Note: the PDK is modified. The flow below ran on ASAP7 with modified .lib files, in which the cells' delays, pin capacitances and power were randomly rescaled. The results are therefore not those of the original ASAP7. The other PDK files (.lef, .gds, wire RC) are unchanged.

[config.mk]
export PLATFORM = asap7
export DESIGN_NAME = slon5_scan_ctrl
export DESIGN_NICKNAME = d
export VERILOG_FILES = /design/src/rtl/slon5_pkg.sv /design/src/rtl/slon5_hex7.sv /design/src/rtl/slon5_scan_ctrl.sv
export SDC_FILE = /design/constraint.sdc
export NUM_CORES = 1
export LEC_CHECK = 0
export BC_NLDM_LIB_FILES = /design/modified/asap7sc7p5t_AO_RVT_FF_nldm_211120.lib /design/modified/asap7sc7p5t_INVBUF_RVT_FF_nldm_220122.lib /design/modified/asap7sc7p5t_OA_RVT_FF_nldm_211120.lib /design/modified/asap7sc7p5t_SIMPLE_RVT_FF_nldm_211120.lib /design/modified/asap7sc7p5t_SEQ_RVT_FF_nldm_220123.lib
export BUFFER_PORTS_ARGS = -buffer_cell BUFx2_ASAP7_75t_R
export CAP_MARGIN = 5
export CORE_UTILIZATION = 59
export CORNER = BC
export CTS_CLUSTER_DIAMETER = 20
export DETAILED_ROUTE_END_ITERATION = 8
export PLACE_DENSITY = 0.78
export SLEW_MARGIN = 25
export SYNTH_ARGS = -nofsm -noshare
export SYNTH_HDL_FRONTEND = slang
export SYNTH_SLANG_ARGS = --single-unit
[constraint.sdc]
# times in ps, capacitances in fF
create_clock -name clk -period 200 [get_ports clk]
set_input_delay 60 -clock clk [delete_from_list [all_inputs] [get_ports clk]]
set_output_delay 60 -clock clk [all_outputs]
set_load 1 [all_outputs]
[src/rtl/slon5_pkg.sv]
// Shared types and constants for the slon5 display scan controller.
package slon5_pkg;

    // Number of multiplexed digits on the slon5 board; sets the width of Dnum_t.
    localparam int SLON5_DIGITS = 4;

    // Segment bus: a..g in [6:0], decimal point in [7].
    typedef logic [7:0] Dout_t;

    // One-hot digit select bus.
    typedef logic [SLON5_DIGITS-1:0] Dnum_t;

    // Scan FSM: each digit slot is a blank gap followed by the lit period.
    typedef enum logic {
        SC_BLANK,
        SC_SHOW
    } scan_state_t;

    // Active-high a..g patterns for hex digits 0..F (bit 0 = a, bit 6 = g).
    localparam logic [6:0] SEG_HEX [16] = '{
        7'h3F, 7'h06, 7'h5B, 7'h4F,
        7'h66, 7'h6D, 7'h7D, 7'h07,
        7'h7F, 7'h6F, 7'h77, 7'h7C,
        7'h39, 7'h5E, 7'h79, 7'h71
    };

endpackage

[src/rtl/slon5_hex7.sv]
// Hex nibble plus decimal point to active-high 7-segment pattern.
module slon5_hex7
    import slon5_pkg::*;
(
    input  logic [3:0] nibble,
    input  logic       dp,
    output Dout_t      seg
);

    // Pure table lookup; output polarity is the caller's concern.
    assign seg = {dp, SEG_HEX[nibble]};

endmodule

[src/rtl/slon5_scan_ctrl.sv]
// Multiplexed 7-segment scan controller: slot timing with anti-ghost blank,
// PWM brightness, hex decode, and frame-aligned double-buffered display data.
module slon5_scan_ctrl
    import slon5_pkg::*;
#(
    parameter int DIGITS      = 4,
    parameter int SLOT        = 50000,
    parameter int BLANK       = 16,
    parameter bit SEG_ACT_LOW = 1'b1,
    parameter bit DIG_ACT_LOW = 1'b1
) (
    input  logic                  clk,
    input  logic                  rst_n,
    input  logic [4*DIGITS-1:0]   load_data,
    input  logic [DIGITS-1:0]     load_dp,
    input  logic                  load_valid,
    output logic                  load_ready,
    input  logic [3:0]            bright,
    output logic                  frame_start,
    output Dout_t                 dout,
    output logic [DIGITS-1:0]     dnum
);

    localparam int CNT_W = $clog2(SLOT);
    localparam int IDX_W = (DIGITS > 1) ? $clog2(DIGITS) : 1;

    localparam logic [CNT_W-1:0] CNT_LAST  = CNT_W'(SLOT - 1);
    localparam logic [CNT_W-1:0] CNT_BLANK = CNT_W'(BLANK);
    localparam logic [IDX_W-1:0] IDX_LAST  = IDX_W'(DIGITS - 1);

    // Deasserted levels of the output pins.
    localparam Dout_t             SEG_OFF = {8{SEG_ACT_LOW}};
    localparam logic [DIGITS-1:0] DIG_OFF = {DIGITS{DIG_ACT_LOW}};

    scan_state_t          state_q, state_d;
    logic [CNT_W-1:0]     slot_cnt_q, slot_cnt_d;
    logic [IDX_W-1:0]     idx_q, idx_d;
    logic [3:0]           pwm_q, pwm_d;
    logic [3:0]           bright_s_q;
    logic                 digit_on;

    logic [4*DIGITS-1:0]  active_data_q, pend_data_q;
    logic [DIGITS-1:0]    active_dp_q, pend_dp_q;
    logic                 pend_full_q;

    logic                 slot_wrap, frame_wrap, accept, commit;
    logic [3:0]           cur_nibble;
    logic                 cur_dp;
    Dout_t                cur_seg;
    logic [DIGITS-1:0]    sel_onehot;

    Dout_t                dout_p1;
    logic [DIGITS-1:0]    dnum_p1;
    logic                 frame_start_p1;

    assign slot_wrap  = (slot_cnt_q == CNT_LAST);
    assign frame_wrap = slot_wrap && (idx_q == IDX_LAST);
    assign accept     = load_valid && !pend_full_q;
    assign commit     = frame_wrap && pend_full_q;
    assign load_ready = ~pend_full_q;

    assign cur_nibble = active_data_q[{idx_q, 2'b00} +: 4];
    assign cur_dp     = active_dp_q[idx_q];
    assign sel_onehot = DIGITS'(1) << idx_q;

    slon5_hex7 u_hex7 (
        .nibble (cur_nibble),
        .dp     (cur_dp),
        .seg    (cur_seg)
    );

    // Next slot position, FSM transition and whether the current digit is lit.
    always_comb begin
        slot_cnt_d = slot_wrap ? '0 : slot_cnt_q + 1'b1;
        idx_d      = idx_q;
        if (slot_wrap) begin
            idx_d = (idx_q == IDX_LAST) ? '0 : idx_q + 1'b1;
        end
        state_d  = state_q;
        pwm_d    = '0;
        digit_on = 1'b0;
        case (state_q)
            SC_BLANK: begin
                if (slot_cnt_d >= CNT_BLANK) begin
                    state_d = SC_SHOW;
                end
            end
            SC_SHOW: begin
                // 15 is full-on; otherwise lit for the first bright_s of every 16 clocks.
                digit_on = (bright_s_q == 4'hF) || (pwm_q < bright_s_q);
                if (slot_wrap) begin
                    state_d = SC_BLANK;
                end else begin
                    pwm_d = pwm_q + 1'b1;
                end
            end
            default: state_d = SC_BLANK;
        endcase
    end

    // Slot timing, FSM state, PWM counter and per-slot brightness sample.
    always_ff @(posedge clk or negedge rst_n) begin
        if (!rst_n) begin
            state_q    <= SC_BLANK;
            slot_cnt_q <= '0;
            idx_q      <= '0;
            pwm_q      <= '0;
            bright_s_q <= '0;
        end else begin
            state_q    <= state_d;
            slot_cnt_q <= slot_cnt_d;
            idx_q      <= idx_d;
            pwm_q      <= pwm_d;
            if (slot_cnt_q == '0) begin
                bright_s_q <= bright;
            end
        end
    end

    // Pending/active double buffer; only swaps at the frame boundary so a frame is never torn.
    always_ff @(posedge clk or negedge rst_n) begin
        if (!rst_n) begin
            active_data_q <= '0;
            active_dp_q   <= '0;
            pend_data_q   <= '0;
            pend_dp_q     <= '0;
            pend_full_q   <= 1'b0;
        end else if (commit) begin
            active_data_q <= pend_data_q;
            active_dp_q   <= pend_dp_q;
            pend_full_q   <= 1'b0;
        end else if (accept) begin
            pend_data_q   <= load_data;
            pend_dp_q     <= load_dp;
            pend_full_q   <= 1'b1;
        end
    end

    // Output register stage with pin polarity applied.
    always_ff @(posedge clk or negedge rst_n) begin
        if (!rst_n) begin
            dout_p1        <= SEG_OFF;
            dnum_p1        <= DIG_OFF;
            frame_start_p1 <= 1'b0;
        end else begin
            dout_p1        <= digit_on ? (cur_seg ^ SEG_OFF) : SEG_OFF;
            dnum_p1        <= digit_on ? (sel_onehot ^ DIG_OFF) : DIG_OFF;
            frame_start_p1 <= frame_wrap;
        end
    end

    assign dout        = dout_p1;
    assign dnum        = dnum_p1;
    assign frame_start = frame_start_p1;

endmodule

[asap7_excerpts/config.mk]
# From asap7/config.mk (excerpt)
# A value set with ?= is a default, which the design's own settings replace.
export DONT_USE_CELLS          = *x1p*_ASAP7* *xp*_ASAP7*
export DONT_USE_CELLS          += SDF* ICG*
export IO_PLACER_H             ?= M4
export IO_PLACER_V             ?= M5
export MIN_ROUTING_LAYER       ?= M2
export MIN_CLK_ROUTING_LAYER   ?= M4
export MAX_ROUTING_LAYER       ?= M7
[asap7_excerpts/tech.lef]
# From asap7/lef/asap7_tech_1x_201209.lef (excerpt)
LAYER M2
  TYPE ROUTING ;
  DIRECTION HORIZONTAL ;
  WIDTH 0.018 ;
  PITCH 0.045 0.036 ;
END M2
LAYER M3
  TYPE ROUTING ;
  DIRECTION VERTICAL ;
  PITCH 0.036 ;
  WIDTH 0.018 ;
END M3
LAYER M4
  TYPE ROUTING ;
  DIRECTION HORIZONTAL ;
  PITCH 0.048 ;
  WIDTH 0.024 ;
END M4
LAYER M5
  TYPE ROUTING ;
  DIRECTION VERTICAL ;
  PITCH 0.048 ;
  WIDTH 0.024 ;
END M5
LAYER M6
  TYPE ROUTING ;
  DIRECTION HORIZONTAL ;
  PITCH 0.064 ;
  WIDTH 0.032 ;
END M6
LAYER M7
  TYPE ROUTING ;
  DIRECTION VERTICAL ;
  PITCH 0.064 ;
  WIDTH 0.032 ;
  TYPE ROUTING ;
  DIRECTION VERTICAL ;
END M7
# From asap7/lef/asap7sc7p5t_28_R_1x_220121a.lef (excerpt)
SITE asap7sc7p5t
  CLASS CORE ;
  SIZE 0.054 BY 0.270 ;
END asap7sc7p5t
[asap7_excerpts/setRC.tcl]
# From asap7/setRC.tcl (excerpt)
# Resistance in kohm and capacitance in fF, per um of wire. Final timing uses extracted values instead.
set_layer_rc -layer M2 -resistance 4.62311E-02 -capacitance 1.84542E-01
set_layer_rc -layer M3 -resistance 3.63251E-02 -capacitance 1.53955E-01
set_layer_rc -layer M4 -resistance 2.03083E-02 -capacitance 1.89434E-01
set_layer_rc -layer M5 -resistance 1.93005E-02 -capacitance 1.71593E-01
set_layer_rc -layer M6 -resistance 1.18619E-02 -capacitance 1.76146E-01
set_layer_rc -layer M7 -resistance 1.25311E-02 -capacitance 1.47030E-01
set_wire_rc -signal -resistance 3.23151E-02 -capacitance 1.73323E-01
set_wire_rc -clock -resistance 5.13971E-02 -capacitance 1.44549E-01
[asap7_excerpts/modified/cells.lib]
/* Modified .lib (not the original ASAP7 values) */
/* Excerpt of the modified library that the flow read. Cells: for some kinds of gate, the type with
   the most instances after synthesis of run 1. It also covers part of the worst setup path after
   layout of run 1. Delay tables are given for some arcs of that path, cut to the rows and columns
   near its slews and loads. Where several tables fit an arc's edges, the slowest sets its delay;
   tables that set no delay on this path are left out. Further tables are examples, with their first
   few index points only. Units and nominal conditions, the same in each file, are given once.
   Everything else is left out. */
/* /design/modified/asap7sc7p5t_AO_RVT_FF_nldm_211120.lib (modified) */
library (asap7sc7p5t_AO_RVT_FF_nldm_211120) {
  delay_model : table_lookup;
  capacitive_load_unit (1,ff);
  leakage_power_unit : "1pW";
  time_unit : "1ps";
  voltage_unit : "1V";
  input_threshold_pct_fall : 50;
  input_threshold_pct_rise : 50;
  nom_voltage : 0.77;
  output_threshold_pct_fall : 50;
  output_threshold_pct_rise : 50;
  slew_lower_threshold_pct_fall : 10;
  slew_lower_threshold_pct_rise : 10;
  slew_upper_threshold_pct_fall : 90;
  slew_upper_threshold_pct_rise : 90;
  lu_table_template (delay_template_7x7_x1) {
    variable_1 : input_net_transition;
    variable_2 : total_output_net_capacitance;
  }
  power_lut_template (power_template_7x7_x1) {
    variable_1 : input_transition_time;
    variable_2 : total_output_net_capacitance;
  }
  cell (AO21x1_ASAP7_75t_R) {
    area : 0.08748;
    leakage_power () {
      value : 132.864;
    }
    pin (Y) {
      direction : output;
      function : "(A1 * A2) + (B)";
      max_capacitance : 46.08;
      internal_power () {
        related_pin : "B";
        when : "(!A1 * !A2)";
        rise_power (power_template_7x7_x1) {
          index_1 ("5, 10");
          index_2 ("0.72, 1.44, 2.88");
          values ( \
            "0.0809659, 0.084775, 0.0880782", \
            "0.0770783, 0.0802126, 0.0836316" \
          );
        }
      }
    }
    pin (A1) {
      direction : input;
      capacitance : 0.545607;
    }
    pin (A2) {
      direction : input;
      capacitance : 0.558072;
    }
    pin (B) {
      direction : input;
      capacitance : 0.558327;
    }
  }
  cell (AOI21x1_ASAP7_75t_R) {
    area : 0.11664;
    pin (Y) {
      direction : output;
      function : "(!A1 * !B) + (!A2 * !B)";
      max_capacitance : 23.04;
      timing () {
        related_pin : "B";
        timing_sense : negative_unate;
        timing_type : combinational;
        when : "(A1 * !A2)";
        cell_rise (delay_template_7x7_x1) {
          index_1 ("5, 10");
          index_2 ("0.36, 0.72, 1.44, 2.88");
          values ( \
            "4.60757, 5.30197, 6.6292, 9.2603", \
            "5.63502, 6.33121, 7.67382, 10.2892" \
          );
        }
      }
    }
    pin (A1) {
      direction : input;
      capacitance : 1.09102;
    }
    pin (A2) {
      direction : input;
      capacitance : 0.958998;
    }
    pin (B) {
      direction : input;
      capacitance : 1.09263;
    }
  }
}
/* /design/modified/asap7sc7p5t_INVBUF_RVT_FF_nldm_220122.lib (modified) */
library (asap7sc7p5t_INVBUF_RVT_FF_nldm_211120) {
  lu_table_template (delay_template_7x7_x1) {
    variable_1 : input_net_transition;
    variable_2 : total_output_net_capacitance;
  }
  cell (BUFx2_ASAP7_75t_R) {
    area : 0.0729;
    leakage_power () {
      value : 119.161;
    }
    pin (Y) {
      direction : output;
      function : "A";
      max_capacitance : 92.16;
      timing () {
        related_pin : "A";
        timing_sense : positive_unate;
        timing_type : combinational;
        cell_rise (delay_template_7x7_x1) {
          index_1 ("5, 10, 20");
          index_2 ("1.44, 2.88");
          values ( \
            "10.6514, 12.571", \
            "11.9312, 13.846", \
            "14.1994, 16.1022" \
          );
        }
      }
    }
    pin (A) {
      direction : input;
      capacitance : 0.68091;
    }
  }
  cell (INVx1_ASAP7_75t_R) {
    area : 0.04374;
    leakage_power () {
      value : 57.0784;
    }
    pin (Y) {
      direction : output;
      function : "!A";
      max_capacitance : 46.08;
      timing () {
        related_pin : "A";
        timing_sense : negative_unate;
        timing_type : combinational;
        cell_rise (delay_template_7x7_x1) {
          index_1 ("5, 10");
          index_2 ("0.72, 1.44");
          values ( \
            "4.68473, 6.46604", \
            "6.01789, 7.98289" \
          );
        }
      }
    }
    pin (A) {
      direction : input;
      capacitance : 0.560647;
    }
  }
}
/* /design/modified/asap7sc7p5t_OA_RVT_FF_nldm_211120.lib (modified) */
library (asap7sc7p5t_OA_RVT_FF_nldm_211120) {
  lu_table_template (delay_template_7x7_x1) {
    variable_1 : input_net_transition;
    variable_2 : total_output_net_capacitance;
  }
  cell (OA21x2_ASAP7_75t_R) {
    area : 0.10206;
    leakage_power () {
      value : 269.936;
    }
    pin (Y) {
      direction : output;
      function : "(A1 * B) + (A2 * B)";
      max_capacitance : 92.16;
      timing () {
        related_pin : "A1";
        timing_sense : positive_unate;
        timing_type : combinational;
        cell_rise (delay_template_7x7_x1) {
          index_1 ("5, 10, 20");
          index_2 ("1.44, 2.88, 5.76");
          values ( \
            "10.5727, 12.2833, 15.2135", \
            "11.5606, 13.2716, 16.1995", \
            "13.4547, 15.1481, 18.07" \
          );
        }
      }
    }
    pin (A1) {
      direction : input;
      capacitance : 0.643091;
    }
    pin (A2) {
      direction : input;
      capacitance : 0.67443;
    }
    pin (B) {
      direction : input;
      capacitance : 0.661774;
    }
  }
}
/* /design/modified/asap7sc7p5t_SIMPLE_RVT_FF_nldm_211120.lib (modified) */
library (asap7sc7p5t_SIMPLE_RVT_FF_nldm_250407) {
  lu_table_template (delay_template_7x7) {
    variable_1 : input_net_transition;
    variable_2 : total_output_net_capacitance;
  }
  power_lut_template (power_template_7x7) {
    variable_1 : input_transition_time;
    variable_2 : total_output_net_capacitance;
  }
  cell (AND2x2_ASAP7_75t_R) {
    area : 0.08748;
    cell_leakage_power : 193.746;
    leakage_power () {
      value : 193.746;
    }
    pin (Y) {
      direction : output;
      function : "(A * B)";
      max_capacitance : 92.16;
      timing () {
        related_pin : "B";
        timing_sense : positive_unate;
        timing_type : combinational;
        cell_fall (delay_template_7x7) {
          index_1 ("20, 40, 80");
          index_2 ("1.44, 2.88");
          values ( \
            "19.7081, 22.0476", \
            "24.7586, 27.246", \
            "31.899, 34.5795" \
          );
        }
      }
      internal_power () {
        related_pin : "B";
        rise_power (power_template_7x7) {
          index_1 ("5, 10");
          index_2 ("1.44, 2.88, 5.76");
          values ( \
            "0.519727, 0.537082, 0.553787", \
            "0.511868, 0.527038, 0.545433" \
          );
        }
      }
    }
    pin (A) {
      direction : input;
      capacitance : 0.469387;
    }
    pin (B) {
      direction : input;
      capacitance : 0.478919;
    }
  }
  cell (AND4x1_ASAP7_75t_R) {
    area : 0.10206;
    pin (Y) {
      direction : output;
      function : "(A * B * C * D)";
      max_capacitance : 46.08;
      timing () {
        related_pin : "B";
        timing_sense : positive_unate;
        timing_type : combinational;
        cell_rise (delay_template_7x7) {
          index_1 ("10, 20, 40");
          index_2 ("1.44, 2.88");
          values ( \
            "25.3407, 30.4142", \
            "27.4013, 32.4752", \
            "30.7458, 35.9287" \
          );
        }
      }
    }
    pin (A) {
      direction : input;
      capacitance : 0.5458;
    }
    pin (B) {
      direction : input;
      capacitance : 0.509503;
    }
    pin (C) {
      direction : input;
      capacitance : 0.508052;
    }
    pin (D) {
      direction : input;
      capacitance : 0.522946;
    }
  }
  cell (MAJx2_ASAP7_75t_R) {
    area : 0.13122;
    cell_leakage_power : 164.155;
    leakage_power () {
      value : 164.155;
    }
    pin (Y) {
      direction : output;
      function : "(A * B) + (A * C) + (B * C)";
      max_capacitance : 92.16;
      timing () {
        related_pin : "A";
        timing_sense : positive_unate;
        timing_type : combinational;
        cell_rise (delay_template_7x7) {
          index_1 ("5, 10");
          index_2 ("1.44, 2.88, 5.76");
          values ( \
            "15.2387, 17.5963, 21.6295", \
            "16.5631, 18.9171, 22.9405" \
          );
        }
      }
    }
    pin (A) {
      direction : input;
      capacitance : 0.759102;
    }
    pin (B) {
      direction : input;
      capacitance : 1.4383;
    }
    pin (C) {
      direction : input;
      capacitance : 1.23862;
    }
  }
  cell (NAND2x1_ASAP7_75t_R) {
    area : 0.08748;
    cell_leakage_power : 77.4042;
    leakage_power () {
      value : 77.4042;
    }
    pin (Y) {
      direction : output;
      function : "(!A) + (!B)";
      max_capacitance : 46.08;
      timing () {
        related_pin : "A";
        timing_sense : negative_unate;
        timing_type : combinational;
        cell_fall (delay_template_7x7) {
          index_1 ("10, 20, 40");
          index_2 ("0.72, 1.44");
          values ( \
            "4.3729, 5.48863", \
            "5.113, 6.4", \
            "5.99262, 7.63217" \
          );
        }
      }
    }
    pin (A) {
      direction : input;
      capacitance : 0.917133;
    }
    pin (B) {
      direction : input;
      capacitance : 0.918467;
    }
  }
  cell (NOR2x1_ASAP7_75t_R) {
    area : 0.08748;
    cell_leakage_power : 87.1585;
    leakage_power () {
      value : 87.1585;
    }
    pin (Y) {
      direction : output;
      function : "(!A * !B)";
      max_capacitance : 46.08;
      timing () {
        related_pin : "A";
        timing_sense : negative_unate;
        timing_type : combinational;
        cell_rise (delay_template_7x7) {
          index_1 ("5, 10, 20");
          index_2 ("0.72, 1.44, 2.88");
          values ( \
            "3.77544, 4.82658, 6.88248", \
            "4.45359, 5.53828, 7.60447", \
            "5.32726, 6.62052, 8.91638" \
          );
        }
      }
    }
    pin (A) {
      direction : input;
      capacitance : 0.969602;
    }
    pin (B) {
      direction : input;
      capacitance : 0.982729;
    }
  }
  cell (OR3x1_ASAP7_75t_R) {
    area : 0.08748;
    cell_leakage_power : 95.3768;
    leakage_power () {
      value : 95.3768;
    }
    pin (Y) {
      direction : output;
      function : "(A) + (B) + (C)";
      max_capacitance : 46.08;
    }
    pin (A) {
      direction : input;
      capacitance : 0.627547;
    }
    pin (B) {
      direction : input;
      capacitance : 0.58866;
    }
    pin (C) {
      direction : input;
      capacitance : 0.620417;
    }
  }
  cell (OR4x1_ASAP7_75t_R) {
    area : 0.10206;
    pin (Y) {
      direction : output;
      function : "(A) + (B) + (C) + (D)";
      max_capacitance : 46.08;
      timing () {
        related_pin : "C";
        timing_sense : positive_unate;
        timing_type : combinational;
        cell_fall (delay_template_7x7) {
          index_1 ("5, 10, 20");
          index_2 ("1.44, 2.88, 5.76");
          values ( \
            "16.1782, 18.9067, 23.5006", \
            "16.6886, 19.4203, 24.0151", \
            "17.7114, 20.4432, 25.0397" \
          );
        }
      }
      timing () {
        related_pin : "D";
        timing_sense : positive_unate;
        timing_type : combinational;
        cell_fall (delay_template_7x7) {
          index_1 ("5, 10, 20");
          index_2 ("11.52, 23.04");
          values ( \
            "31.9601, 47.5829", \
            "32.4163, 48.0371", \
            "33.2952, 48.9231" \
          );
        }
      }
    }
    pin (A) {
      direction : input;
      capacitance : 0.630653;
    }
    pin (B) {
      direction : input;
      capacitance : 0.589099;
    }
    pin (C) {
      direction : input;
      capacitance : 0.587841;
    }
    pin (D) {
      direction : input;
      capacitance : 0.605225;
    }
  }
  cell (TIEHIx1_ASAP7_75t_R) {
    area : 0.04374;
    cell_leakage_power : 1.77293;
    leakage_power () {
      value : 1.77293;
    }
    pin (H) {
      direction : output;
      function : "1";
    }
  }
  cell (XOR2x2_ASAP7_75t_R) {
    area : 0.16038;
    cell_leakage_power : 178.224;
    leakage_power () {
      value : 178.224;
    }
    pin (Y) {
      direction : output;
      function : "(A * !B) + (!A * B)";
      max_capacitance : 92.16;
      timing () {
        related_pin : "A";
        timing_sense : non_unate;
        timing_type : combinational;
        cell_rise (delay_template_7x7) {
          index_1 ("5, 10, 20");
          index_2 ("1.44, 2.88");
          values ( \
            "17.3685, 19.3123", \
            "18.4717, 20.4187", \
            "20.3905, 22.339" \
          );
        }
      }
    }
    pin (A) {
      direction : input;
      capacitance : 0.91616;
    }
    pin (B) {
      direction : input;
      capacitance : 0.995201;
    }
  }
}
/* /design/modified/asap7sc7p5t_SEQ_RVT_FF_nldm_220123.lib (modified) */
library (asap7sc7p5t_SEQ_RVT_FF_nldm_220123) {
  lu_table_template (delay_template_7x7) {
    variable_1 : input_net_transition;
    variable_2 : total_output_net_capacitance;
  }
  power_lut_template (passive_power_template_7x1) {
    variable_1 : input_transition_time;
  }
  cell (DFFASRHQNx1_ASAP7_75t_R) {
    area : 0.37908;
    leakage_power () {
      value : 387.062;
    }
    pin (QN) {
      direction : output;
      function : "IQN";
      max_capacitance : 46.08;
      timing () {
        related_pin : "CLK";
        timing_sense : non_unate;
        timing_type : rising_edge;
        cell_rise (delay_template_7x7) {
          index_1 ("20, 40, 80");
          index_2 ("1.44, 2.88, 5.76, 11.52");
          values ( \
            "33.5319, 37.9058, 45.1651, 57.5354", \
            "36.4769, 40.852, 48.1108, 60.4761", \
            "40.3395, 44.7119, 51.9662, 64.3382" \
          );
        }
      }
    }
    pin (CLK) {
      direction : input;
      capacitance : 0.447805;
      internal_power () {
        when : "(!D * !RESETN * !SETN * !QN)";
        rise_power (passive_power_template_7x1) {
          index_1 ("5, 10");
          values ( \
            "0.34119, 0.336253" \
          );
        }
      }
    }
    pin (D) {
      direction : input;
      capacitance : 0.554852;
    }
    pin (RESETN) {
      direction : input;
      capacitance : 0.714589;
    }
    pin (SETN) {
      direction : input;
      capacitance : 1.03637;
    }
    ff (IQN,IQNN) {
      clear : "!SETN";
      clocked_on : "CLK";
      next_state : "!D";
      preset : "!RESETN";
    }
  }
}
# results with the modified .lib
=== Use of the excerpt's cells after synthesis of run 1 ===
{| class="wikitable"
|+ Cells by type
! library cell !! number !! area of all instances (um^2)
|-
| DFFASRHQNx1 || 81 || 30.705
|-
| AO21x1 || 30 || 2.624
|-
| INVx1 || 29 || 1.268
|-
| AND2x2 || 28 || 2.449
|-
| NOR2x1 || 24 || 2.100
|-
| AOI21x1 || 21 || 2.449
|-
| NAND2x1 || 15 || 1.312
|-
| OR3x1 || 14 || 1.225
|-
| BUFx2 || 14 || 1.021
|-
| XOR2x2 || 11 || 1.764
|-
| OA21x2 || 10 || 1.021
|-
| OR4x1 || 7 || 0.714
|-
| AND4x1 || 3 || 0.306
|-
| MAJx2 || 1 || 0.131
|-
| TIEHIx1 || 1 || 0.044
|-
| other types (14) || 63 || 7.013
|-
| all cells || 352 || 56.148
|}

=== Worst setup path after layout of run 1, arc by arc ===
Loads are pin plus wire capacitance. Wire resistance can move a delay away from a plain table lookup.

* Kind: reg-to-reg
* Launch clock arrival: 38.8 ps

{| class="wikitable"
|+ Arcs
! library cell !! arc !! transitions !! wire delay to the input (ps) !! input slew (ps) !! load capacitance (fF) !! cell delay (ps) !! output arrival (ps)
|-
| DFFASRHQNx1 || CLK->QN || rise->rise || 0.0 || 21.6 || 3.34 || 39.1 || 78.0
|-
| AND4x1 || B->Y || rise->rise || 0.4 || 23.1 || 1.57 || 28.3 || 106.7
|-
| NAND2x1 || A->Y || rise->fall || 0.1 || 16.4 || 1.35 || 5.9 || 112.7
|-
| OR4x1 || C->Y || fall->fall || 0.1 || 7.9 || 3.08 || 19.4 || 132.2
|-
| OR4x1 || D->Y || fall->fall || 0.3 || 13.2 || 14.10 || 34.0 || 166.5
|-
| AND2x2 || B->Y || fall->fall || 4.5 || 49.2 || 1.34 || 26.2 || 197.2
|-
| AOI21x1 || B->Y || fall->rise || 0.2 || 8.8 || 0.96 || 6.5 || 203.9
|}

* Arrival: 204.0 ps
* Required time: 227.4 ps
* Slack: 23.3 ps

# results with the modified .lib
==> flow_metrics.env, run 1 <==
export IMPL_cts_htree_levels=3
export IMPL_ys_warn_count=1
export IMPL_fill_cells=500
export IMPL_cellPowerDensity_nw_per_um2=12600
export IMPL_fp_dieW_um=11.8
export IMPL_dp_hpwl_um=637
export IMPL_ys_ff_latch=81
export IMPL_num_vias=3449
export IMPL_io_pins=41
export IMPL_cts_root_buf="BUFx2"
export IMPL_clk_latency_ps=40
export IMPL_synth_seq_area_share=0.547
export IMPL_p_int_w=0.000571
export IMPL_dieArea_um2=138
export IMPL_cts_tree="done"
export IMPL_fin_util=0.709
export IMPL_p_leak_nw=55.6
export IMPL_numCtsBuffers=9
export IMPL_hold_class="reg2reg"
export IMPL_grt_max_degree=38
export IMPL_power_frac_comb=0.090
export IMPL_cts_reportedPaths_clkPinSlew_ps=22
export IMPL_wl_per_cell_um=1.56
export IMPL_drt_wl_total_um=853
export IMPL_cp_start_kind="flop"
export IMPL_cts_hold_buf=0
export IMPL_synth_area_per_cell_um2=0.160
export IMPL_diodes=0
export IMPL_syn_area_um2=56.1
export IMPL_drive_above_1_share=0.278
export IMPL_design_core_area_um2=91.9
export IMPL_syn_to_final_growth_pct=15.9
export IMPL_critPathKind="reg2reg"
export IMPL_setup_viol=0
export IMPL_final_nets=501
export IMPL_drtIter0Drc=112
export IMPL_status="completed"
export IMPL_final_cell_mix="81 x DFFASRHQNx1, 81 x TIEHIx1, 49 x BUFx2"
export IMPL_slew_headroom=0.772
export IMPL_initial_core_util=0.611
export IMPL_fin_setup_tns_ps=0
export IMPL_cts_sinks=81
export IMPL_place_congestion=0.512
export IMPL_grt_pass1_vias=3297
export IMPL_drc_errors=0
export IMPL_path_max_fanout=22
export IMPL_finalCriticalPeriod_ps=177
export IMPL_rsz0062_at_grt="no"
export IMPL_drt_antenna_violating_nets=0
export IMPL_first_pass_iters=4
export IMPL_dieHeight_um=11.8
export IMPL_clock_fmax_mhz=5660
export IMPL_viasPerCell=6.29
export IMPL_power_switching_w=0.000248
export IMPL_track_usage=0.0818
export IMPL_clockBufferDepth=2
export IMPL_slew_viol_final=0
export IMPL_worst_ep_arrival_time_ps=204
export IMPL_port_buffers=40
export IMPL_fin_crit_sh=0.883
export IMPL_grt_pass1_wl_mm=1.47
export IMPL_p_sw_frac=0.303
export IMPL_required_ps=227
export IMPL_synth_cell_types=29
export IMPL_max_cap_violations=0
export IMPL_vdd_drop_max_uv=3490
export IMPL_fp_row_count=35
export IMPL_post_cts_setup_buffers=0
export IMPL_endpoint_kind="flop"
export IMPL_grt_overflow=0
export IMPL_max_slew_worst_pin_slew_ps=72.9
export IMPL_hold_viol_final=0
export IMPL_syn_inst=352
export IMPL_seq_power_share=0.570
export IMPL_cts_repair_resized=0
export IMPL_clock_power_share=0.340
export IMPL_skew_ps=4.08
[cells in the mapped netlist]
cell type / n / area (um^2)
NAND2x1: 15 / 1.31
AND4x1: 3 / 0.306
TIEHIx1: 1 / 0.0437
OR3x1: 14 / 1.22
OR2x2: 9 / 0.787
OR5x1: 5 / 0.583
BUFx2: 14 / 1.02
AND2x2: 28 / 2.45
BUFx3: 2 / 0.175
AOI22x1: 1 / 0.146
BUFx6f: 1 / 0.146
AND3x1: 15 / 1.31
OA21x2: 10 / 1.02
NOR3x1: 2 / 0.321
NOR2x1: 24 / 2.10
INVx2: 1 / 0.0583
AOI21x1: 21 / 2.45
XOR2x2: 11 / 1.76
DFFASRHQNx1: 81 / 30.7
XNOR2x2: 3 / 0.481
AO21x1: 30 / 2.62
NAND3x1: 1 / 0.160
OR4x1: 7 / 0.714
INVx1: 29 / 1.27
MAJx2: 1 / 0.131
AND3x2: 1 / 0.102
AO221x1: 6 / 0.875
OAI21x1: 8 / 0.933
OA211x2: 8 / 0.933
[flip-flops by register name (all words and copies together), names as in the netlist, 2 cells and up]
register,flops
active_data_q,16
pend_data_q,16
slot_cnt_q,16
dout,8
active_dp_q,4
bright_s_q,4
dnum,4
pend_dp_q,4
pwm_q,4
idx_q,2
[cell type report]
type | count | area [um^2] | share of cell area
Inverter | 30 | 1.33 | 0.0204
Tap cell | 70 | 2.04 | 0.0314
Tie cell | 81 | 3.54 | 0.0544
Clock inverter | 4 | 0.248 | 0.00381
Clock buffer | 11 | 0.889 | 0.0137
Timing Repair Buffer | 48 | 3.62 | 0.0555
Multi-Input combinational cell | 223 | 22.7 | 0.349
Sequential cell | 81 | 30.7 | 0.472
[worst paths after layout]
kind | startpoint | end | slack (ps) | cells after the start
worst max register to register | slot_cnt_q[7]$_DFF_PN0_ | active_data_q[0]$_DFFE_PN0P_ | 23 | 6
max in group asynchronous | rst_n | slot_cnt_q[2]$_DFF_PN0_ | 119 | 2
worst min register to register | pend_data_q[15]$_DFFE_PN0P_ | active_data_q[15]$_DFFE_PN0P_ | 25 | 1
worst max-delay path | slot_cnt_q[7]$_DFF_PN0_ | active_data_q[0]$_DFFE_PN0P_ | 23 | 6
min in group asynchronous | rst_n | dout[7]$_DFF_PN1_ | 30 | 1
worst min-delay path | pend_data_q[15]$_DFFE_PN0P_ | active_data_q[15]$_DFFE_PN0P_ | 25 | 1
[power groups by stage]
stage	logic (W)	clock network, W	registers [W]
2_1_floorplan	0.0000461	0	0.000477
3_3_place_gp	0.0000717	0	0.000480
3_5_place_dp	0.0000729	0	0.000480
4_1_cts	0.0000731	0.000281	0.000467
5_1_grt	0.0000790	0.000300	0.000468
6_report	0.0000736	0.000279	0.000467
[routing by layer]
| metal | wire length, um | track usage |
|---|---|---|
| M5 | 28 | 0.0281 |
| M4 | 78 | 0.0266 |
| M6 | 0 | 0 |
| M3 | 424 | 0.165 |
| M7 | 0 | 0 |
| M2 | 322 | 0.184 |
[critical path: stages, from the launching register on]
cell and delay (ps):
DFFASRHQNx1 39, AND4x1 28, NAND2x1 6, OR4x1 19
OR4x1 34, AND2x2 26, AOI21x1 7
[logic make-up (layout without fill, tap and decap cells)]
kind of cell               count (synthesis)  after routing  share of synthesized area
buffers and inverters                     47             93                     0.0475
other                                      1             81                   0.000779
xor gates and xnor gates                  14             14                     0.0400
adders and majority gates                  1              1                    0.00234
AOI/OAI and AO/OA                         84             84                      0.160
and+or+nand+nor                          124            124                      0.203
DFF                                       81             81                      0.547
[through the flow]
step | hold WS, ps | cells | area [um^2] | total power (W) | setup slack [ps]
floorplan | 27.6 | 432 | 59.6 | 0.000523 | 41.7
global route | 24.7 | 548 | 65.1 | 0.000847 | 17.8
global placement | 28.5 | 533 | 64.0 | 0.000552 | 33.0
finish | 25.3 | 548 | 65.1 | 0.000820 | 23.3
detailed placement | 28.4 | 533 | 64.0 | 0.000553 | 30.7
CTS | 25.9 | 548 | 65.1 | 0.000822 | 26.8
(Power assumes the default switching activity.)
==> inputs of run 2 (changes only) <==
--- a/config.mk
+++ b/config.mk
@@ -5,6 +5,7 @@
 export SDC_FILE = /design/constraint.sdc
 export NUM_CORES = 1
 export LEC_CHECK = 0
+export ABC_AREA = 1
 export BC_NLDM_LIB_FILES = /design/modified/asap7sc7p5t_AO_RVT_FF_nldm_211120.lib /design/modified/asap7sc7p5t_INVBUF_RVT_FF_nldm_220122.lib /design/modified/asap7sc7p5t_OA_RVT_FF_nldm_211120.lib /design/modified/asap7sc7p5t_SIMPLE_RVT_FF_nldm_211120.lib /design/modified/asap7sc7p5t_SEQ_RVT_FF_nldm_220123.lib
 export BUFFER_PORTS_ARGS = -buffer_cell BUFx2_ASAP7_75t_R
 export CAP_MARGIN = 5
@@ -12,7 +13,7 @@
 export CORNER = BC
 export CTS_CLUSTER_DIAMETER = 20
 export DETAILED_ROUTE_END_ITERATION = 8
-export PLACE_DENSITY = 0.78
+export PLACE_DENSITY = 0.79
 export SLEW_MARGIN = 25
 export SYNTH_ARGS = -nofsm -noshare
 export SYNTH_HDL_FRONTEND = slang
# results with the modified .lib
==> run 2 against run 1 <==
  * Clock power up 7.9%
  * First-iteration DRC count shrank 31%
  * Via count grew 7.2%
  * Sequential power is 21% higher
  * Non-clock buffer count fell by 5
  * Worst hold slack gained 1.0 ps
  * Synthesized cell count is 23% higher
  * Combinational power rose by 74%
  * Largest cell class unchanged
==> flow_metrics.env, run 2 <==
export IMPL_cellPowerDensity_nw_per_um2=13700
export IMPL_cts_hold_buf=0
export IMPL_skew_ps=3.75
export IMPL_worst_path_max_delay_cell="DFFASRHQNx1"
export IMPL_endpoint_kind="primary output"
export IMPL_async_flop_share=1.00
export IMPL_timing_hold_ws_ps=26.3
export IMPL_syn_area_um2=63.0
export IMPL_numCtsBuffers=9
export IMPL_dieArea_um2=152
export IMPL_dp_hpwl_um=723
export IMPL_synth_area_per_cell_um2=0.145
export IMPL_status="completed"
export IMPL_dieHeight_um=12.3
export IMPL_synthFlopType="DFFASRHQNx1"
export IMPL_max_stage_delay_ps=39
export IMPL_vdd_drop_max_uv=4360
export IMPL_first_pass_iters=4
export IMPL_slew_viol_final=0
export IMPL_viasPerCell=5.80
export IMPL_cts_htree_levels=3
export IMPL_diodes=0
export IMPL_ys_ff_latch=81
export IMPL_drt_antenna_violating_nets=0
export IMPL_cts_repair_resized=0
export IMPL_drt_wl_total_um=909
export IMPL_clock_fmax_mhz=6450
export IMPL_cp_start_kind="flop"
export IMPL_worst_ep_arrival_time_ps=95
export IMPL_hold_class="reg2reg"
export IMPL_synth_top_cell_area_share=0.487
export IMPL_final_cell_mix="99 x NOR2x1, 81 x DFFASRHQNx1, 81 x TIEHIx1"
export IMPL_final_nets=586
export IMPL_finalCriticalPeriod_ps=155
export IMPL_fp_row_count=37
export IMPL_drtIter0Drc=77
export IMPL_critPathKind="reg2out"
export IMPL_path_max_fanout=4
export IMPL_rsz0062_at_grt="no"
export IMPL_hold_viol_final=0
export IMPL_max_cap_violations=0
export IMPL_clk_latency_ps=40
export IMPL_cpLargestDelayFamily="flip-flops"
export IMPL_place_congestion=0.537
export IMPL_yosysMostFrequentCell="NOR2x1"
export IMPL_drc_errors=0
export IMPL_grt_pass1_vias=3510
export IMPL_ys_warn_count=1
export IMPL_wl_per_cell_um=1.42
export IMPL_track_usage=0.0793
export IMPL_grt_overflow=0
export IMPL_clockBufferDepth=2
export IMPL_top_regs="active_data_q (16), pend_data_q (16), slot_cnt_q (16)"
export IMPL_synth_cell_types=29
export IMPL_regArea_um2=30.7
export IMPL_design_core_area_um2=102
export IMPL_fin_crit_sh=0.775
export IMPL_multi_input_area_um2=27.7
export IMPL_p_leak_nw=58.0
export IMPL_post_cts_setup_buffers=0
export IMPL_yosys_area_top_type="DFFASRHQNx1"
export IMPL_syn_to_final_growth_pct=14.7
export IMPL_fin_setup_tns_ps=0
export IMPL_required_ps=140
export IMPL_cts_tree="done"
export IMPL_drive_above_1_share=0.204
export IMPL_cts_root_buf="BUFx2"
export IMPL_max_slew_worst_pin_slew_ps=61.9
export IMPL_synth_seq_area_share=0.487
export IMPL_cts_sinks=81
export IMPL_slew_headroom=0.807
export IMPL_fp_dieW_um=12.3
export IMPL_syn_inst=434
export IMPL_yosys_top_cells_area="DFFASRHQNx1 49%, NOR2x1 14%, AO21x1 6.8%, NAND2x1 5.8%, INVx1 3.9%"
export IMPL_port_buffers=40
export IMPL_power_w=0.000991
export IMPL_fill_cells=577
export IMPL_grt_pass1_wl_mm=1.58
export IMPL_setup_viol=0
export IMPL_final_common_cell="NOR2x1"
export IMPL_cp_buffers_inverters=1
export IMPL_grt_max_degree=42
export IMPL_fin_util=0.705
export IMPL_io_pins=41
export IMPL_initial_core_util=0.615
export IMPL_ys_top_cells_by_count="99 x NOR2x1, 81 x DFFASRHQNx1, 56 x INVx1, 49 x AO21x1, 42 x NAND2x1"
export IMPL_num_vias=3699
export IMPL_cts_reportedPaths_clkPinSlew_ps=22
export IMPL_crit_chain="BUFx2"
-- run 2: report_power, final --
part	internal (W)	total [W]	switching, W
logic	0.0000624	0.000128	0.0000653
clock network	0.000108	0.000301	0.000193
registers	0.000512	0.000563	0.0000508
-- run 2: logic make-up (layout without fill, tap and decap cells) --
family                 Yosys count  in the layout  share of synthesized area
AND/OR/NAND/NOR                181            181                      0.291
AO/OA/AOI/OAI                   84             84                      0.134
flip-flops                      81             81                      0.487
buffers and inverters           81            131                     0.0722
XOR/XNOR                         6              6                     0.0153
other                            1             81                   0.000694
-- run 2: worst register-to-register path: cells and delay by family (launching register included) --
kind / cells / stage delay, ps
compound gates: 1 / 19
flops: 1 / 44
simple gates: 6 / 73
-- run 2: layout make-up --
class                      count  share of cell area
clock inverter                 4             0.00424
inverter                      72              0.0488
tap                           74              0.0299
clock buffer                  12              0.0139
timing repair buffer          43              0.0456
tie                           81              0.0490
sequential                    81               0.425
multi-input combinational    271               0.384
-- run 2: layer usage --
metal	routed length, um	share of wire	up-vias	track usage
M1	-	-	1501	-
M2	349	0.38	2011	0.180
M3	457	0.50	155	0.158
M4	75	0.083	32	0.0230
M5	26	0.029	0	0.0293
M6	0	0	0	0
M7	0	0	-	0
-- run 2: worst paths after layout --
check	from	endpoint	slack [ps]	cells after the start
max	pend_full_q$_DFFE_PN0P_	load_ready	45	1
min reg2reg	slot_cnt_q[0]$_DFF_PN0_	slot_cnt_q[0]$_DFF_PN0_	26	0
min	slot_cnt_q[0]$_DFF_PN0_	slot_cnt_q[0]$_DFF_PN0_	26	0
max in group asynchronous	rst_n	active_data_q[5]$_DFFE_PN0P_	120	2
max reg2reg	slot_cnt_q[11]$_DFF_PN0_	active_dp_q[0]$_DFFE_PN0P_	54	7
min in group asynchronous	rst_n	bright_s_q[0]$_DFFE_PN0P_	31	1
-- run 2: stage by stage --
| step | area (um^2) | worst slack [ps] | instances |
|---|---|---|---|
| after floorplan | 66.5 | 73.8 | 514 |
| after global placement | 71.0 | 50.8 | 622 |
| after detailed placement | 71.0 | 48.8 | 622 |
| after CTS | 72.3 | 44.6 | 638 |
| after global routing | 72.3 | 40.0 | 638 |
| final | 72.3 | 44.9 | 638 |
==> inputs of run 3 (changes only) <==
--- a/config.mk
+++ b/config.mk
@@ -5,7 +5,7 @@
 export SDC_FILE = /design/constraint.sdc
 export NUM_CORES = 1
 export LEC_CHECK = 0
-export ABC_AREA = 1
+export ABC_AREA = 0
 export BC_NLDM_LIB_FILES = /design/modified/asap7sc7p5t_AO_RVT_FF_nldm_211120.lib /design/modified/asap7sc7p5t_INVBUF_RVT_FF_nldm_220122.lib /design/modified/asap7sc7p5t_OA_RVT_FF_nldm_211120.lib /design/modified/asap7sc7p5t_SIMPLE_RVT_FF_nldm_211120.lib /design/modified/asap7sc7p5t_SEQ_RVT_FF_nldm_220123.lib
 export BUFFER_PORTS_ARGS = -buffer_cell BUFx2_ASAP7_75t_R
 export CAP_MARGIN = 5
==> constraint.sdc (replaced) <==
# times in ps, capacitances in fF
create_clock -name clk -period 160 [get_ports clk]
set_input_delay 48 -clock clk [delete_from_list [all_inputs] [get_ports clk]]
set_output_delay 48 -clock clk [all_outputs]
set_load 1 [all_outputs]
# results with the modified .lib
==> run 3 against run 2 <==
  * Cell area shrank 7.0%
  * Die area shrank 9.2%
  * Power grew 7.7%
  * Clock skew grew 0.52 ps
  * Sequential power grew 3%
  * Core utilization grew 2.6 points
  * Flip-flop and latch count is the same
  * Largest power group unchanged
  * Critical path depth grew 6
  * Cell count shrank 11%
  * Via count shrank 1.9%
==> flow_metrics.env, run 3 (synthesis gave the netlist of run 1 again) <==
export IMPL_io_pins=41
export IMPL_cts_htree_levels=3
export IMPL_dieHeight_um=11.8
export IMPL_critPathKind="reg2reg"
export IMPL_slew_headroom=0.827
export IMPL_cellPowerDensity_nw_per_um2=15900
export IMPL_place_inst=549
export IMPL_clk_latency_ps=40
export IMPL_cp_start_kind="flop"
export IMPL_worst_ep_arrival_time_ps=188
export IMPL_required_ps=189
export IMPL_stdcell_count=566
export IMPL_fp_row_count=35
export IMPL_p_leak_nw=59.8
export IMPL_multi_input_area_um2=22.9
export IMPL_cts_hold_buf=0
export IMPL_rsz0062_at_grt="no"
export IMPL_skew_ps=4.26
export IMPL_hold_path_end="pend_data_q[11]$_DFFE_PN0P_"
export IMPL_first_pass_iters=2
export IMPL_r2r_cells=7
export IMPL_wl_per_cell_um=1.58
export IMPL_clock_fmax_mhz=6320
export IMPL_cts_reportedPaths_clkPinSlew_ps=25
export IMPL_cts_tree="done"
export IMPL_holdPathStages=2
export IMPL_drt_antenna_violating_nets=0
export IMPL_fin_setup_tns_ps=0
export IMPL_drive_above_1_share=0.310
export IMPL_vdd_drop_max_uv=4910
export IMPL_top_regs="active_data_q (16), pend_data_q (16), slot_cnt_q (16)"
export IMPL_hold_class="in2reg"
export IMPL_drc_errors=0
export IMPL_path_max_fanout=14
export IMPL_max_cap_violations=0
export IMPL_crit_reg2reg_launch="idx_q[1]$_DFFE_PN0P_"
export IMPL_post_cts_setup_buffers=0
export IMPL_design_core_area_um2=91.9
export IMPL_rr_endpoint="dout[3]$_DFF_PN1_"
export IMPL_clockBufferDepth=2
export IMPL_dp_hpwl_um=678
export IMPL_grt_max_degree=25
export IMPL_endpoint_kind="flop"
export IMPL_cts_root_buf="BUFx2"
export IMPL_max_slew_worst_pin_slew_ps=55.5
export IMPL_diodes=0
export IMPL_fp_dieW_um=11.8
export IMPL_port_buffers=40
export IMPL_dieArea_um2=138
export IMPL_startpoint="idx_q[1]$_DFFE_PN0P_"
export IMPL_final_nets=518
export IMPL_drt_wl_total_um=892
export IMPL_hold_start="load_data[11]"
export IMPL_grt_overflow=0
export IMPL_place_congestion=0.538
export IMPL_post_place_ws_ps=-2.99
export IMPL_cts_sinks=81
export IMPL_drtIter0Drc=89
export IMPL_fill_cells=494
export IMPL_finalCriticalPeriod_ps=158
export IMPL_final_cell_mix="81 x DFFASRHQNx1, 81 x TIEHIx1, 49 x BUFx2"
export IMPL_syn_to_final_growth_pct=19.7
export IMPL_slew_viol_final=0
export IMPL_setup_slack_ps=1.66
export IMPL_numCtsBuffers=9
export IMPL_track_usage=0.0821
export IMPL_reg2reg_slack_ps=2
export IMPL_hold_viol_final=0
export IMPL_fin_crit_sh=0.990
export IMPL_initial_core_util=0.611
export IMPL_regArea_um2=30.7
export IMPL_grt_pass1_wl_mm=1.50
export IMPL_setup_viol=0
export IMPL_grt_pass1_vias=3399
export IMPL_viasPerCell=6.41
export IMPL_num_vias=3629
export IMPL_status="completed"
==> run 3: routing by layer <==
| metal | up-vias | global-route usage | routed length [um] |
|---|---|---|---|
| M1 | 1385 | - | - |
| M2 | 2007 | 0.195 | 326 |
| M3 | 207 | 0.159 | 440 |
| M4 | 30 | 0.0228 | 99 |
| M5 | 0 | 0.0287 | 27 |
| M6 | 0 | 0 | 0 |
| M7 | - | 0 | 0 |
==> run 3: through the flow <==
stage	total power, W	hold slack, ps	util	cell area, um^2
floorplan	0.000653	27.6	-	59.6
global placement	0.000690	28.2	0.715	65.7
detailed placement	0.000692	28.6	0.715	65.7
finish	0.00107	14.4	0.731	67.2
global route	0.00110	11.8	0.731	67.2
CTS	0.00107	13.9	0.730	67.1
==> run 3: timing repair <==
| item | in CTS | in global routing |
|---|---|---|
| gates cloned | 0 | 1 |
| gates resized for setup | 1 | 1 |
| endpoints found under the setup margin | 19 | 19 |
| pin swaps | 0 | 1 |
==> run 3: worst max-delay path by stage <==
stage | slack [ps] | end | cells past startpoint
2_1_floorplan | 2 | dout[5]$_DFF_PN1_ | 8
3_3_place_gp | -2 | active_dp_q[2]$_DFFE_PN0P_ | 6
3_5_place_dp | -3 | active_dp_q[2]$_DFFE_PN0P_ | 6
4_1_cts | 1 | active_data_q[1]$_DFFE_PN0P_ | 6
5_1_grt | 0.009 | dout[0]$_DFF_PN1_ | 7
6_report | 2 | dout[3]$_DFF_PN1_ | 7
==> run 3: layout make-up <==
| class | instances | share of cell area |
|---|---|---|
| flip-flops and latches | 81 | 0.457 |
| multi-input cells | 224 | 0.340 |
| well taps | 70 | 0.0304 |
| clock buffers | 12 | 0.0150 |
| tie cells | 81 | 0.0527 |
| inverters | 30 | 0.0197 |
| clock inverters | 4 | 0.00586 |
| repair buffers | 64 | 0.0790 |
==> run 3: worst max-delay path, cell delays in order, from the launching register on <==
cell and delay (ps):
DFFASRHQNx1 42, BUFx6f 18, NAND2x1 6, OA211x2 15, AO21x1 19, AND3x1 23, AO21x1 8, AO221x1 15
==> run 3: report_power, final <==
part | total [W] | internal, W | switching, W
sequential | 0.000582 | 0.000558 | 0.0000243
clock | 0.000391 | 0.000138 | 0.000254
combinational | 0.0000938 | 0.0000406 | 0.0000531
